`src/rtl/prescaler_pkg.sv`:
```
// -----------------------------------------------------------------------------
// prescaler_pkg
//
// Shared constants and helpers for the multi-channel prescaler.
//   PRESCALER_DEFAULT_DIV : divisor loaded into every channel on reset
//                           (tick period DEFAULT+1 cycles).
//   sel_width()           : width of the channel-select field, which is
//                           clog2(channels) with a floor of one bit so that a
//                           single-channel build still has a legal port.
// -----------------------------------------------------------------------------
package prescaler_pkg;

    localparam int PRESCALER_DEFAULT_DIV = 9;

    function automatic int sel_width(input int channels);
        int w;
        w = $clog2(channels);
        return (w < 1) ? 1 : w;
    endfunction

endpackage : prescaler_pkg

```
`src/rtl/prescaler_channel.sv`:
```
// -----------------------------------------------------------------------------
// prescaler_channel
//
// One divider channel. The counter runs 0..div_act and wraps, giving a tick
// every div_act+1 cycles and a level that toggles on each tick. New divisors
// written while the channel runs are parked in a shadow register and adopted
// at the next wrap, so a period is never cut short or stretched mid-count.
//
// Ports:
//   clk      in  1      system clock, rising edge
//   rst      in  1      synchronous active-high reset
//   en       in  1      run enable for this channel
//   sync_clr in  1      phase-align strobe (clears counter and outputs)
//   load     in  1      divisor write strobe already decoded for this channel
//   value    in  WIDTH  divisor to write
//   tick     out 1      registered one-cycle strobe
//   level    out 1      registered square wave, toggles on every tick
// -----------------------------------------------------------------------------
module prescaler_channel #(
    parameter int WIDTH       = 16,
    parameter int DEFAULT_DIV = 9
) (
    input  logic             clk,
    input  logic             rst,
    input  logic             en,
    input  logic             sync_clr,
    input  logic             load,
    input  logic [WIDTH-1:0] value,
    output logic             tick,
    output logic             level
);

    logic [WIDTH-1:0] cnt;
    logic [WIDTH-1:0] div_act;
    logic [WIDTH-1:0] div_pend;
    logic             pend_v;
    logic             wrap;

    // cnt is only ever reset or advanced up to div_act, so equality is the
    // sole wrap condition and the increment cannot overflow.
    assign wrap = (cnt == div_act);

    // Control state: counter, active divisor, pending flag and outputs.
    always_ff @(posedge clk) begin
        if (rst) begin
            cnt     <= '0;
            div_act <= WIDTH'(DEFAULT_DIV);
            pend_v  <= 1'b0;
            tick    <= 1'b0;
            level   <= 1'b0;
        end else if (sync_clr) begin
            cnt   <= '0;
            tick  <= 1'b0;
            level <= 1'b0;
            // A write coinciding with the clear goes straight to the active
            // divisor and supersedes anything still pending.
            if (load) begin
                div_act <= value;
                pend_v  <= 1'b0;
            end else if (pend_v) begin
                div_act <= div_pend;
                pend_v  <= 1'b0;
            end
        end else if (en) begin
            if (wrap) begin
                cnt   <= '0;
                tick  <= 1'b1;
                level <= ~level;
                if (pend_v) begin
                    div_act <= div_pend;
                end
            end else begin
                cnt  <= cnt + WIDTH'(1);
                tick <= 1'b0;
            end
            // A write landing on the wrap cycle is queued for the following
            // wrap; the value adopted now is the one already pending.
            if (load) begin
                pend_v <= 1'b1;
            end else if (wrap) begin
                pend_v <= 1'b0;
            end
        end else begin
            cnt  <= '0;
            tick <= 1'b0;
            // Stopped channel: no period in progress, so apply immediately.
            if (load) begin
                div_act <= value;
                pend_v  <= 1'b0;
            end
        end
    end

    // Shadow divisor is pure data qualified by pend_v, so it needs no reset.
    always_ff @(posedge clk) begin
        if (load && en && !sync_clr) begin
            div_pend <= value;
        end
    end

endmodule : prescaler_channel

```
`src/rtl/prescaler_multi.sv`:
```
// -----------------------------------------------------------------------------
// prescaler_multi
//
// CHANNELS independent programmable dividers off one clock. Each channel
// produces a one-cycle tick every D+1 cycles and a level output with period
// 2*(D+1). Outputs are intended as clock enables for downstream logic.
//
// Ports:
//   clk       in  1         system clock, rising edge
//   rst       in  1         synchronous active-high reset
//   en        in  CHANNELS  per-channel run enable
//   sync_clr  in  1         phase-align all channels
//   div_load  in  1         divisor write strobe
//   div_sel   in  SEL_W     channel index for the write (>= CHANNELS ignored)
//   div_value in  WIDTH     new divisor D
//   tick      out CHANNELS  registered one-cycle strobes
//   level     out CHANNELS  registered square waves
// -----------------------------------------------------------------------------
module prescaler_multi
    import prescaler_pkg::*;
#(
    parameter int WIDTH       = 16,
    parameter int CHANNELS    = 2,
    parameter int DEFAULT_DIV = PRESCALER_DEFAULT_DIV,
    parameter int SEL_W       = sel_width(CHANNELS)
) (
    input  logic                clk,
    input  logic                rst,
    input  logic [CHANNELS-1:0] en,
    input  logic                sync_clr,
    input  logic                div_load,
    input  logic [SEL_W-1:0]    div_sel,
    input  logic [WIDTH-1:0]    div_value,
    output logic [CHANNELS-1:0] tick,
    output logic [CHANNELS-1:0] level
);

    if (CHANNELS < 1 || CHANNELS > 16) begin : g_bad_channels
        $error("prescaler_multi: CHANNELS must be 1..16");
    end

    if (WIDTH < 32 && DEFAULT_DIV >= (1 << WIDTH)) begin : g_bad_default
        $error("prescaler_multi: DEFAULT_DIV does not fit in WIDTH");
    end

    logic [CHANNELS-1:0] load_ch;

    for (genvar i = 0; i < CHANNELS; i++) begin : g_ch
        // Indices at or beyond CHANNELS never match, so such writes vanish.
        assign load_ch[i] = div_load && (div_sel == SEL_W'(i));

        prescaler_channel #(
            .WIDTH       (WIDTH),
            .DEFAULT_DIV (DEFAULT_DIV)
        ) u_channel (
            .clk      (clk),
            .rst      (rst),
            .en       (en[i]),
            .sync_clr (sync_clr),
            .load     (load_ch[i]),
            .value    (div_value),
            .tick     (tick[i]),
            .level    (level[i])
        );
    end

endmodule : prescaler_multi
```
`config.mk`:
```
export PLATFORM = asap7
export DESIGN_NAME = prescaler_multi
export DESIGN_NICKNAME = d
export VERILOG_FILES = /design/src/rtl/prescaler_pkg.sv /design/src/rtl/prescaler_channel.sv /design/src/rtl/prescaler_multi.sv
export SDC_FILE = /design/constraint.sdc
export NUM_CORES = 1
export LEC_CHECK = 0
export BUFFER_PORTS_ARGS = -buffer_cell BUFx2_ASAP7_75t_R
export CELL_PAD_IN_SITES_DETAIL_PLACEMENT = 1
export CELL_PAD_IN_SITES_GLOBAL_PLACEMENT = 1
export CORE_UTILIZATION = 53
export CORNER = TC
export DETAILED_ROUTE_END_ITERATION = 7
export GPL_TIMING_DRIVEN = 0
export PLACE_DENSITY = 0.85
export REMOVE_ABC_BUFFERS = 1
export SLEW_MARGIN = 20
export SYNTH_ARGS = -nofsm -noshare
export SYNTH_HDL_FRONTEND = slang
export SYNTH_SLANG_ARGS = --single-unit
export TNS_END_PERCENT = 20
```
`constraint.sdc`:
```
# times in ps, capacitances in fF
create_clock -name clk -period 750 [get_ports clk]
set_input_delay 75 -clock clk [delete_from_list [all_inputs] [get_ports clk]]
set_output_delay 75 -clock clk [all_outputs]
set_load 2 [all_outputs]
```
==> results.rst, run 1 <==
.. list-table::
   :header-rows: 1

   * - Metric
     - Value
   * - Flip-flop and latch count after synthesis
     - a little over 100
   * - Mean cell area of the mapped netlist
     - 0.1297 um2
   * - Global-route wire length before repair
     - between 2 and 2.5 mm
   * - Count of buffers added by post-CTS timing repair for setup
     - 0
   * - Routed wire length per instance
     - about 2.0 um
   * - Largest stage delay, worst path
     - 92 ps
   * - Post-route fraction of the period consumed by the critical path
     - 53.06%
   * - Hold WS
     - 30.74 ps
   * - Reported leakage power
     - 67.38 nW
   * - CTS root buf
     - BUFx4_ASAP7_75t_R
   * - R2R setup slack
     - 352 ps
   * - Hold_buf cts
     - 0
   * - CTS tree
     - built
   * - Critical Path, Cell by Cell
     - XNOR2x2 -> AND4x1 -> AND5x1 -> NAND2x1 -> AND3x1 -> AND3x1
   * - Final estimated routing congestion in global placement
     - about 0.55
   * - Place WS
     - roughly 360 ps
   * - CP Class
     - reg -> reg
   * - Number of distinct library cell variants in the gate-level netlist after synthesis
     - 27
   * - Maximum VDD drop
     - 1.043 mV
   * - Most used standard cells in the synthesized netlist
     - DFFHQNx1_ASAP7_75t_R, AO21x1_ASAP7_75t_R, INVx1_ASAP7_75t_R
   * - Post-synthesis cell count
     - 589
   * - Final global-route overflow total
     - 0
   * - Headroom to the max-slew limit
     - a little under half
   * - Maximum capacitance violations
     - 0
   * - Final critical-path required period
     - 397.9 ps
   * - Crit path depth
     - 6
   * - Via count
     - about 5k
   * - Area of the mapped netlist
     - 76.41 um2
   * - Clock-pin transition on the worst setup and hold timing paths
     - ~28 ps
   * - FF/Latch Area
     - between 20 and 30 um2
   * - Fraction of layout instances using a drive strength above 1
     - between 20% and 30%
   * - H-tree depth reported by CTS
     - 3
   * - Fin Clk Skew
     - 4.763 ps
   * - Biggest area consumer among synthesized cells
     - DFFHQNx1_ASAP7_75t_R
   * - Area grow syn2layout
     - 5.113%
   * - Crit path from
     - g_ch[1].u_channel.cnt[0]
   * - Count of fill cells added during filler insertion
     - 983
   * - Post-synth top area share
     - 38.92%
   * - Sequential element share of the synthesized area
     - 38.92%
   * - Number of standard-cell rows in the floorplan
     - 44
   * - Max clock buf depth
     - 2
   * - Width of the die
     - 14.01 um
   * - ANT nets after route
     - 0
   * - Top-count cell post-synth
     - DFFHQNx1_ASAP7_75t_R
   * - Dominant cells by area after synthesis
     - DFFHQNx1_ASAP7_75t_R, AO21x1_ASAP7_75t_R, XNOR2x2_ASAP7_75t_R
   * - Setup-failing EPs final
     - 0
   * - Number of clock sinks
     - 102
   * - First-pass DRT Iterations
     - 3
   * - CP Data Required Time
     - 803 ps
   * - Least-Margin Pin Slew
     - 171.5 ps
   * - Via count of the first global-routing pass
     - about 5k
   * - Critical path capture point type
     - flip-flop
   * - Post-cts repair resize count
     - 0
   * - I/O Pins
     - 27
   * - Worst min path class
     - in -> reg
   * - Max FO, Critical Path
     - 22
   * - Arrival time of the worst setup path
     - 451 ps
   * - Fmax
     - 2513 MHz
   * - Worst reg2reg path endpoint
     - g_ch[1].u_channel.cnt[14]
   * - Total of buffers placed on input and output ports
     - 26
   * - CP startpoint kind
     - flip-flop
   * - Ant diodes
     - 0
   * - Total power
     - between 300 and 400 uW
   * - Skew-Pair Late Insertion Delay
     - roughly 66 ps
   * - Flip-flop cell with the highest count after synthesis
     - DFFHQNx1_ASAP7_75t_R
   * - Slowest CP cell
     - AND3x1_ASAP7_75t_R
   * - Area of the core region
     - 141.8 um2
   * - Floorplan die area
     - 196.2 um2
   * - Maximum number of pins on one net before global-route repair
     - 33
   * - Async set or reset register ratio after synthesis
     - 0%
   * - Post-layout worst setup margin
     - ~350 ps
   * - Count of endpoints failing hold in the final timing report
     - 0
   * - Number of buffers and inverters on the critical path
     - 0
   * - Startpoint of the lowest-slack register-to-register path
     - g_ch[1].u_channel.cnt[0]
   * - Final Core Density
     - between 50 and 60%
   * - Cell family with most CP delay
     - simple AND/OR/NAND/NOR gates
   * - Yosys warnings
     - 1
   * - Power density relative to cell area
     - 4201 nW/um2
   * - Number of buffers created by CTS
     - 9
   * - Final Max Slew Viols
     - 0
   * - DPL Wire Length
     - 1.026 mm
   * - Aggregate routed wire length
     - 1.403 mm
   * - # DRC
     - 0
   * - Critical Path Sink
     - g_ch[1].u_channel.cnt[14]
   * - Overall routing resource usage
     - 9.143%
   * - Post-detailed-route via-to-cell ratio
     - 7.226
   * - Reg2Reg Depth
     - 6
   * - Height of the die
     - 14.01 um
   * - Most used cell along the critical path
     - AND3x1_ASAP7_75t_R
   * - TNS Setup
     - 0 ps
   * - Multi-input gate area in the final layout
     - 41.64 um2
   * - RSZ-0062 raised after global routing
     - no
   * - Fin nets
     - 618
   * - Drt first-iter violations
     - 113
   * - Starting Density
     - 53.90%
   * - Run status
     - finished, final reports clean
-- sequential cells by signal (all words and copies together), names as in the netlist --
name,count
g_ch.u_channel.level,2
g_ch.u_channel.tick,2
g_ch.u_channel.div_pend,32
g_ch.u_channel.pend_v,2
g_ch.u_channel.div_act,32
g_ch.u_channel.cnt,32
-- where the power goes --
part / internal, mW / switching (mW)
logic: 0.0355 / 0.0300
clock network: 0.0296 / 0.0499
registers: 0.182 / 0.0108
total: 0.247 / 0.0907
-- layer usage --
layer / GRT usage, % / up-vias / wire, um
M7: 0 / - / 0
M1: - / 2019 / -
M2: 21.44 / 2766 / 601
M4: 1.992 / 18 / 78
M6: 0 / 0 / 0
M3: 18.39 / 147 / 699
M5: 2.589 / 0 / 23
-- worst min path at each step --
| stage | from | to | slack, ps | cells after the start |
|---|---|---|---|---|
| after floorplan | g_ch[0].u_channel.div_pend[10] | g_ch[0].u_channel.div_pend[10] | 63 | 2 |
| after global placement | g_ch[0].u_channel.div_pend[12] | g_ch[0].u_channel.div_pend[12] | 65 | 2 |
| after detailed placement | g_ch[0].u_channel.div_pend[11] | g_ch[0].u_channel.div_pend[11] | 65 | 2 |
| after CTS | div_value[13] | g_ch[1].u_channel.div_pend[13] | 28 | 2 |
| after global routing | div_value[0] | g_ch[1].u_channel.div_pend[0] | 27 | 2 |
| final | div_value[13] | g_ch[1].u_channel.div_pend[13] | 31 | 2 |
-- per-stage QoR --
step           area [um2]  cells
2_1_floorplan       73.79    553
3_3_place_gp        78.25    667
3_5_place_dp        78.98    672
4_1_cts             80.32    685
5_1_grt             80.32    685
6_report            80.32    685
-- layout make-up --
class / instances / area share [%]
Clock buffer: 12 / 1.579
Inverter: 55 / 2.995
Timing Repair Buffer: 31 / 3.267
Multi-Input combinational cell: 396 / 51.84
Tap cell: 88 / 3.195
Clock inverter: 1 / 0.09076
Sequential cell: 102 / 37.03
-- kinds of logic after synthesis --
| kind of cell | count (synthesis) | synth area share [%] |
|---|---|---|
| buffers and inverters | 91 | 6.583 |
| AO/OA/AOI/OAI | 175 | 24.61 |
| AND/OR/NAND/NOR | 182 | 21.69 |
| XOR/XNOR | 39 | 8.185 |
| flip-flops | 102 | 38.92 |
-- placed cells by master (no fill, tap or decap) --
master / n
AND3x2_ASAP7_75t_R: 1
XNOR2x2_ASAP7_75t_R: 33
NOR2x1_ASAP7_75t_R: 27
INVx1_ASAP7_75t_R: 55
OR2x2_ASAP7_75t_R: 11
OA211x2_ASAP7_75t_R: 19
NOR3x1_ASAP7_75t_R: 3
AND2x2_ASAP7_75t_R: 14
OAI21x1_ASAP7_75t_R: 10
OR4x1_ASAP7_75t_R: 2
OR5x1_ASAP7_75t_R: 5
BUFx4f_ASAP7_75t_R: 3
OA31x2_ASAP7_75t_R: 1
AO221x1_ASAP7_75t_R: 2
XOR2x2_ASAP7_75t_R: 6
AO21x1_ASAP7_75t_R: 67
AND4x1_ASAP7_75t_R: 5
AND2x4_ASAP7_75t_R: 1
OA21x2_ASAP7_75t_R: 44
AND5x1_ASAP7_75t_R: 4
AOI211x1_ASAP7_75t_R: 14
INVx3_ASAP7_75t_R: 1
BUFx6f_ASAP7_75t_R: 5
AOI21x1_ASAP7_75t_R: 17
AND3x1_ASAP7_75t_R: 44
AO22x1_ASAP7_75t_R: 1
OR3x1_ASAP7_75t_R: 28
BUFx2_ASAP7_75t_R: 26
NAND2x1_ASAP7_75t_R: 37
BUFx4_ASAP7_75t_R: 9
DFFHQNx1_ASAP7_75t_R: 102
No activity file was read; power rests on OpenSTA's default activity.
==> run 2, diff against run 1 <==
Settings changed: CORE_UTILIZATION 53 to 49, PLACE_DENSITY 0.85 to 0.79.
Clock period 750 ps to 370 ps, I/O delays scaled along.
==> run 2 against run 1 <==
Net effect: register-to-register slack lost 350 ps; cell count rose by 4.7%; setup slack got worse by 350 ps; clock-buffer cell count is 2 higher; clock power is 120% higher; power rose by 110%; die area grew 7.0%; sequential share of layout area shrank 1.1 points; non-clock buffer count increased by 29; global-route usage shrank 0.59 points; utilization decreased by 1.7 points; hold slack got worse by 21 ps; critical path type unchanged.
==> results.rst, run 2 (same netlist as run 1, synthesis figures left out) <==
.. list-table::
   :header-rows: 1

   * - Metric
     - Value
   * - Run status
     - finished, final reports clean (unchanged)
   * - CP Data Required Time
     - 425 ps (was 803 ps)
   * - Worst min path class
     - in -> reg (unchanged)
   * - Via count of the first global-routing pass
     - 4897 (was 4922)
   * - Area of the core region
     - 150.9 um2 (was 141.8 um2)
   * - Starting Density
     - 50.64% (was 53.90%)
   * - First-pass DRT Iterations
     - 3 (unchanged)
   * - Startpoint of the lowest-slack register-to-register path
     - g_ch[0].u_channel.cnt[4] (was g_ch[1].u_channel.cnt[0])
   * - Worst reg2reg path endpoint
     - g_ch[0].u_channel.cnt[14] (was g_ch[1].u_channel.cnt[14])
   * - Count of endpoints failing hold in the final timing report
     - 0 (unchanged)
   * - Least-Margin Pin Slew
     - 175.5 ps (was 171.5 ps)
   * - Final Core Density
     - 54.94% (was 56.65%)
   * - Maximum capacitance violations
     - 0 (unchanged)
   * - Post-detailed-route via-to-cell ratio
     - 7.100 (was 7.226)
   * - Setup-failing EPs final
     - 0 (unchanged)
   * - Critical Path Sink
     - g_ch[0].u_channel.cnt[14] (was g_ch[1].u_channel.cnt[14])
   * - Aggregate routed wire length
     - 1.443 mm (was 1.403 mm)
   * - Final critical-path required period
     - 363.5 ps (was 397.9 ps)
   * - Largest stage delay, worst path
     - 66 ps (was 92 ps)
   * - RSZ-0062 raised after global routing
     - yes (was no)
   * - R2R setup slack
     - 7 ps (was 352 ps)
   * - Routed wire length per instance
     - 2.013 um (was 2.048 um)
   * - Headroom to the max-slew limit
     - 45.15% (was 46.41%)
   * - H-tree depth reported by CTS
     - 3 (unchanged)
   * - Max FO, Critical Path
     - 5 (was 22)
   * - Number of standard-cell rows in the floorplan
     - 45 (was 44)
   * - Reg2Reg Depth
     - 6 (unchanged)
   * - Total cell area at the placement stage
     - 78.89 um2 (was 78.98 um2)
   * - I/O Pins
     - 27 (unchanged)
   * - Critical Path, Cell by Cell
     - OR5x1 -> OR3x1 -> OR5x1 -> OR4x1 -> XOR2x2 -> AND2x2 (was XNOR2x2 -> AND4x1 -> AND5x1 -> NAND2x1 -> AND3x1 -> AND3x1)
   * - Height of the die
     - 14.49 um (was 14.01 um)
   * - Commonest non-fill, non-tap cell in the layout
     - DFFHQNx1_ASAP7_75t_R (unchanged)
   * - Overall routing resource usage
     - 8.556% (was 9.143%)
   * - Final global-route overflow total
     - 0 (unchanged)
   * - Area grow syn2layout
     - 8.490% (was 5.113%)
   * - CTS root buf
     - BUFx4_ASAP7_75t_R (unchanged)
   * - Reported leakage power
     - 71.12 nW (was 67.38 nW)
   * - Fin Clk Skew
     - 5.015 ps (was 4.763 ps)
   * - Final estimated routing congestion in global placement
     - 0.5610 (was 0.5500)
   * - Global-route wire length before repair
     - 2.321 mm (unchanged)
   * - Maximum VDD drop
     - 2.642 mV (was 1.043 mV)
   * - Width of the die
     - 14.49 um (was 14.01 um)
   * - # DRC
     - 0 (unchanged)
   * - Floorplan die area
     - 209.9 um2 (was 196.2 um2)
   * - Fraction of layout instances using a drive strength above 1
     - 33.17% (was 29.15%)
   * - Fin nets
     - 647 (was 618)
   * - Commonest cells after routing, fill and taps aside
     - DFFHQNx1_ASAP7_75t_R, AO21x1_ASAP7_75t_R, INVx1_ASAP7_75t_R (unchanged)
   * - Clock-pin transition on the worst setup and hold timing paths
     - 28 ps (about the same)
   * - Critical path capture point type
     - flip-flop (unchanged)
   * - Cell area after layout
     - 82.90 um2 (was 80.32 um2)
   * - DPL Wire Length
     - 1.013 mm (was 1.026 mm)
   * - Via count
     - 5091 (was 4950)
   * - Crit path from
     - g_ch[0].u_channel.cnt[4] (was g_ch[1].u_channel.cnt[0])
   * - Total of buffers placed on input and output ports
     - 26 (unchanged)
   * - Number of buffers created by CTS
     - 9 (unchanged)
   * - Registers with the most flip-flops
     - g_ch.u_channel.cnt x32, g_ch.u_channel.div_act x32, g_ch.u_channel.div_pend x32 (unchanged)
   * - CTS tree
     - built (unchanged)
   * - Power density relative to cell area
     - 8471 nW/um2 (was 4201 nW/um2)
   * - Max clock buf depth
     - 2 (unchanged)
   * - Slowest CP cell
     - DFFHQNx1_ASAP7_75t_R (was AND3x1_ASAP7_75t_R)
   * - Ant diodes
     - 0 (unchanged)
   * - Arrival time of the worst setup path
     - 418 ps (was 451 ps)
   * - ANT nets after route
     - 0 (unchanged)
   * - Most used cell along the critical path
     - OR5x1_ASAP7_75t_R (was AND3x1_ASAP7_75t_R)
   * - Skew-Pair Late Insertion Delay
     - 68 ps (was 66 ps)
   * - CP Class
     - reg -> reg (unchanged)
   * - Number of clock sinks
     - 102 (unchanged)
   * - Maximum number of pins on one net before global-route repair
     - 33 (unchanged)
   * - Final Max Slew Viols
     - 0 (unchanged)
   * - Post-route fraction of the period consumed by the critical path
     - 98.24% (was 53.06%)
   * - Drt first-iter violations
     - 132 (was 113)
   * - Fmax
     - 2751 MHz (was 2513 MHz)
   * - CP startpoint kind
     - flip-flop (unchanged)
[run 2: changes by cell type in the layout (fill, tap and decap cells not counted), moves of 2 or more]
cell	before	now
DFFHQNx2_ASAP7_75t_R	0	2
BUFx2_ASAP7_75t_R	26	45
DFFHQNx1_ASAP7_75t_R	102	100
BUFx3_ASAP7_75t_R	0	12
[run 2: routing by layer]
| metal | vias up | global-route usage [%] | wire, um |
|---|---|---|---|
| M2 | 2846 | 20.58 | 635 |
| M7 | - | 0 | 0 |
| M6 | 0 | 0 | 0 |
| M1 | 2078 | - | - |
| M4 | 20 | 1.811 | 69 |
| M5 | 0 | 2.534 | 25 |
| M3 | 147 | 16.70 | 713 |
[run 2: worst min-delay path by stage]
stage | startpoint | endpoint | slack, ps | cells after the start
after floorplan | en[0] | g_ch[0].u_channel.tick | 39 | 1
after global placement | g_ch[0].u_channel.div_pend[12] | g_ch[0].u_channel.div_pend[12] | 65 | 2
after detailed placement | g_ch[0].u_channel.div_pend[11] | g_ch[0].u_channel.div_pend[11] | 65 | 2
after CTS | div_value[0] | g_ch[1].u_channel.div_pend[0] | 7 | 3
after global routing | div_value[14] | g_ch[1].u_channel.div_pend[14] | 6 | 3
final | div_value[0] | g_ch[1].u_channel.div_pend[0] | 10 | 3
[run 2: per-stage QoR]
step                total power, mW  setup TNS, ps  hold WS, ps  std cells  setup WS [ps]
finish                       0.7023              0        10.11        717          6.530
global route                 0.7231         -7.308        5.787        717         -5.145
CTS                          0.7042         -5.154        6.884        705         -5.154
detailed placement           0.5359         -259.8        65.28        673         -18.39
global placement             0.5321         -208.9        64.91        669         -15.30
floorplan                    0.5111              0        38.85        553          14.60
[run 2: cell type report]
cell class	count	area [um2]
Tap cell	90	2.624
Inverter	55	2.406
Multi-Input combinational cell	396	41.71
Clock buffer	14	1.545
Fill cell	1051	68.00
Timing Repair Buffer	60	4.841
Sequential cell	102	29.77
[run 2: critical path, delay by kind of cell (launching register included)]
family / cells / cell delay, ps
flops: 1 / 66
simple gates: 5 / 245
xor+xnor: 1 / 39
[run 2: power breakdown]
group	switching [mW]	internal, mW	total, mW	leakage, nW
combinational	0.0624	0.0749	0.137	46.4
sequential	0.0218	0.368	0.390	22.8
clock	0.102	0.0728	0.175	1.86
[run 2: what timing repair did]
item,in CTS,in global routing
hold buffers,18,0
endpoints found under the setup margin,31,4
gates resized for setup,4,0
pin swaps,0,2
setup buffers,0,12
hold endpoints to repair,29,0
==> run 3, diff against run 2 <==
Settings changed: GPL_TIMING_DRIVEN 0 to 1.
==> run 3 against run 2 <==
Net effect: register-to-register slack hardly changed; hold slack worse by 1.5 ps; via count is 0.20% higher; critical path depth stayed put; cell area is 1.8% higher; highest routed layer unchanged; global-route usage is 0.35 points higher; die area stayed put; sequential share of layout area is 0.68 points lower; sequential cell count stayed put; setup slack better by 1.3 ps; critical endpoint is now g_ch[1].u_channel.cnt[15]; routed wire length is 2.1% higher.
==> results.rst, run 3 (same netlist as run 1, synthesis figures left out) <==
.. list-table::
   :header-rows: 1

   * - Metric
     - Value
   * - Post-cts repair resize count
     - 0 (was 4)
   * - Critical Path, Cell by Cell
     - OR5x1 -> OR5x1 -> OR5x1 -> OR3x1 -> XOR2x2 -> AND2x4 (was OR5x1 -> OR3x1 -> OR5x1 -> OR4x1 -> XOR2x2 -> AND2x2)
   * - ANT nets after route
     - 0 (unchanged)
   * - Least-Margin Pin Slew
     - 151.4 ps (was 175.5 ps)
   * - Count of fill cells added during filler insertion
     - 1048 (was 1051)
   * - Fraction of layout instances using a drive strength above 1
     - 33.28% (was 33.17%)
   * - Routed wire length per instance
     - 2.036 um (was 2.013 um)
   * - Power density relative to cell area
     - 9493 nW/um2 (was 8471 nW/um2)
   * - Busiest grt layer
     - M2 (unchanged)
   * - Worst hold path depth
     - 3 (unchanged)
   * - Total of buffers placed on input and output ports
     - 26 (unchanged)
   * - Commonest non-fill, non-tap cell in the layout
     - DFFHQNx1_ASAP7_75t_R (unchanged)
   * - CP Data Required Time
     - 426 ps (was 425 ps)
   * - Number of standard-cell rows in the floorplan
     - 45 (unchanged)
   * - Hold_buf cts
     - 18 (unchanged)
   * - Number of buffers and inverters on the critical path
     - 0 (unchanged)
   * - Count of endpoints failing hold in the final timing report
     - 0 (unchanged)
   * - Max FO, Critical Path
     - 5 (unchanged)
   * - CP startpoint kind
     - flip-flop (unchanged)
   * - Via count
     - 5101 (was 5091)
   * - Commonest cells after routing, fill and taps aside
     - DFFHQNx1_ASAP7_75t_R, AO21x1_ASAP7_75t_R, INVx1_ASAP7_75t_R (unchanged)
   * - RSZ-0062 raised after global routing
     - no (was yes)
   * - Most used cell along the critical path
     - OR5x1_ASAP7_75t_R (unchanged)
   * - Number of clock sinks
     - 102 (unchanged)
   * - CTS tree
     - built (unchanged)
   * - Fin nets
     - 652 (was 647)
   * - Maximum VDD drop
     - 2.476 mV (was 2.642 mV)
   * - FF/Latch Area
     - 29.74 um2 (was 29.77 um2)
   * - Final critical-path required period
     - 362.1 ps (was 363.5 ps)
   * - Setup-failing EPs final
     - 0 (unchanged)
   * - Global-route wire length before repair
     - 2.433 mm (was 2.321 mm)
   * - Post-detailed-route via-to-cell ratio
     - 7.046 (was 7.100)
   * - M3 WL post-DR
     - 726 um (was 713 um)
   * - Ant diodes
     - 0 (unchanged)
   * - Height of the die
     - 14.49 um (unchanged)
   * - Area of the core region
     - 150.9 um2 (unchanged)
   * - H-tree depth reported by CTS
     - 3 (unchanged)
   * - Reg2Reg Depth
     - 6 (unchanged)
   * - First-pass DRT Iterations
     - 4 (was 3)
   * - Post-route fraction of the period consumed by the critical path
     - 97.87% (was 98.24%)
   * - Maximum number of pins on one net before global-route repair
     - 33 (unchanged)
   * - Cell family with most CP delay
     - simple AND/OR/NAND/NOR gates (unchanged)
   * - Arrival time of the worst setup path
     - 418 ps (about the same)
   * - Floorplan die area
     - 209.9 um2 (unchanged)
   * - Starting Density
     - 50.64% (unchanged)
   * - Fin Clk Skew
     - 5.479 ps (was 5.015 ps)
   * - Final estimated routing congestion in global placement
     - 0.5928 (was 0.5610)
   * - Slowest CP cell
     - DFFHQNx1_ASAP7_75t_R (unchanged)
   * - Registers with the most flip-flops
     - g_ch.u_channel.cnt x32, g_ch.u_channel.div_act x32, g_ch.u_channel.div_pend x32 (unchanged)
   * - Worst min path class
     - in -> reg (unchanged)
   * - Final Core Density
     - 55.94% (was 54.94%)
   * - Clock-pin transition on the worst setup and hold timing paths
     - 32 ps (was 28 ps)
   * - TNS Setup
     - 0 ps (unchanged)
   * - Critical path capture point type
     - flip-flop (unchanged)
   * - Headroom to the max-slew limit
     - 52.70% (was 45.15%)
   * - Aggregate routed wire length
     - 1.474 mm (was 1.443 mm)
   * - # DRC
     - 0 (unchanged)
   * - Skew-Pair Late Insertion Delay
     - 68 ps (about the same)
   * - Fmax
     - 2761 MHz (was 2751 MHz)
   * - GRT M2 Usage
     - 20.98% (was 20.58%)
   * - Overall routing resource usage
     - 8.903% (was 8.556%)
   * - M4 global-route usage
     - 1.735% (was 1.811%)
   * - Count of buffers added by post-CTS timing repair for setup
     - 0 (unchanged)
   * - Max clock buf depth
     - 2 (unchanged)
   * - Reported leakage power
     - 73.13 nW (was 71.12 nW)
   * - Multi-input gate area in the final layout
     - 41.64 um2 (was 41.71 um2)
   * - M4 wire length
     - 71 um (was 69 um)
   * - CP Class
     - reg -> reg (unchanged)
   * - Via count of the first global-routing pass
     - 5047 (was 4897)
   * - Maximum capacitance violations
     - 0 (unchanged)
   * - DPL Wire Length
     - 1.057 mm (was 1.013 mm)
   * - Fraction of M3 tracks used by global routing
     - 17.71% (was 16.70%)
   * - M2 routed wirelength after detailed routing
     - 645 um (was 635 um)
   * - Run status
     - finished, final reports clean (unchanged)
   * - Area grow syn2layout
     - 10.47% (was 8.490%)
   * - Number of buffers created by CTS
     - 9 (unchanged)
   * - Drt first-iter violations
     - 134 (was 132)
   * - Largest stage delay, worst path
     - 68 ps (was 66 ps)
   * - CTS root buf
     - BUFx4_ASAP7_75t_R (unchanged)
   * - Final global-route overflow total
     - 0 (unchanged)
   * - Crit path depth
     - 6 (unchanged)
   * - I/O Pins
     - 27 (unchanged)
   * - Width of the die
     - 14.49 um (unchanged)
   * - Final Max Slew Viols
     - 0 (unchanged)
==> run 3: through the flow <==
step                      setup WS, ps  instances  hold WS, ps  area (um2)  total power [mW]
after CTS                        11.76        724        5.207       84.42            0.8050
after detailed placement         15.79        690        64.77       80.15            0.5375
after global placement           21.60        690        65.02       80.15            0.5346
after global routing             3.959        724        3.854       84.42            0.8236
final                            7.863        724        8.613       84.42            0.8014
after floorplan                  14.60        553        38.85       73.79            0.5111
==> run 3: metal layers <==
metal | share of wire (%) | vias to the layer above
M1 | - | 2090
M2 | 44 | 2820
M3 | 49 | 171
M4 | 4.8 | 20
M5 | 2.0 | 0
M6 | 0 | 0
M7 | 0 | -
==> run 3: worst paths after layout <==
check,to,startpoint,slack (ps)
setup / recovery,g_ch[1].u_channel.cnt[15],g_ch[1].u_channel.cnt[4],8
hold / removal,g_ch[1].u_channel.tick,en[1],9
setup reg to reg,g_ch[1].u_channel.cnt[15],g_ch[1].u_channel.cnt[4],8
hold reg to reg,g_ch[0].u_channel.div_pend[11],g_ch[0].u_channel.div_pend[11],65
==> run 3: worst min-delay path, cell delays in order <==
cell and delay [ps]:
BUFx2_ASAP7_75t_R 15, BUFx2_ASAP7_75t_R 24, AND4x1_ASAP7_75t_R 19
==> run 3: final cells by class <==
type                    count  share of cell area [%]
flip-flops and latches    102                   35.23
well taps                  90                   3.109
multi-input cells         396                   49.33
repair buffers             65                   5.976
clock buffers              16                   3.506
inverters                  55                   2.850
==> run 3: report_power, final <==
| group | switching [mW] | internal (mW) |
|---|---|---|
| Sequential | 0.0213 | 0.368 |
| Clock | 0.111 | 0.163 |
| Combinational | 0.0629 | 0.0754 |
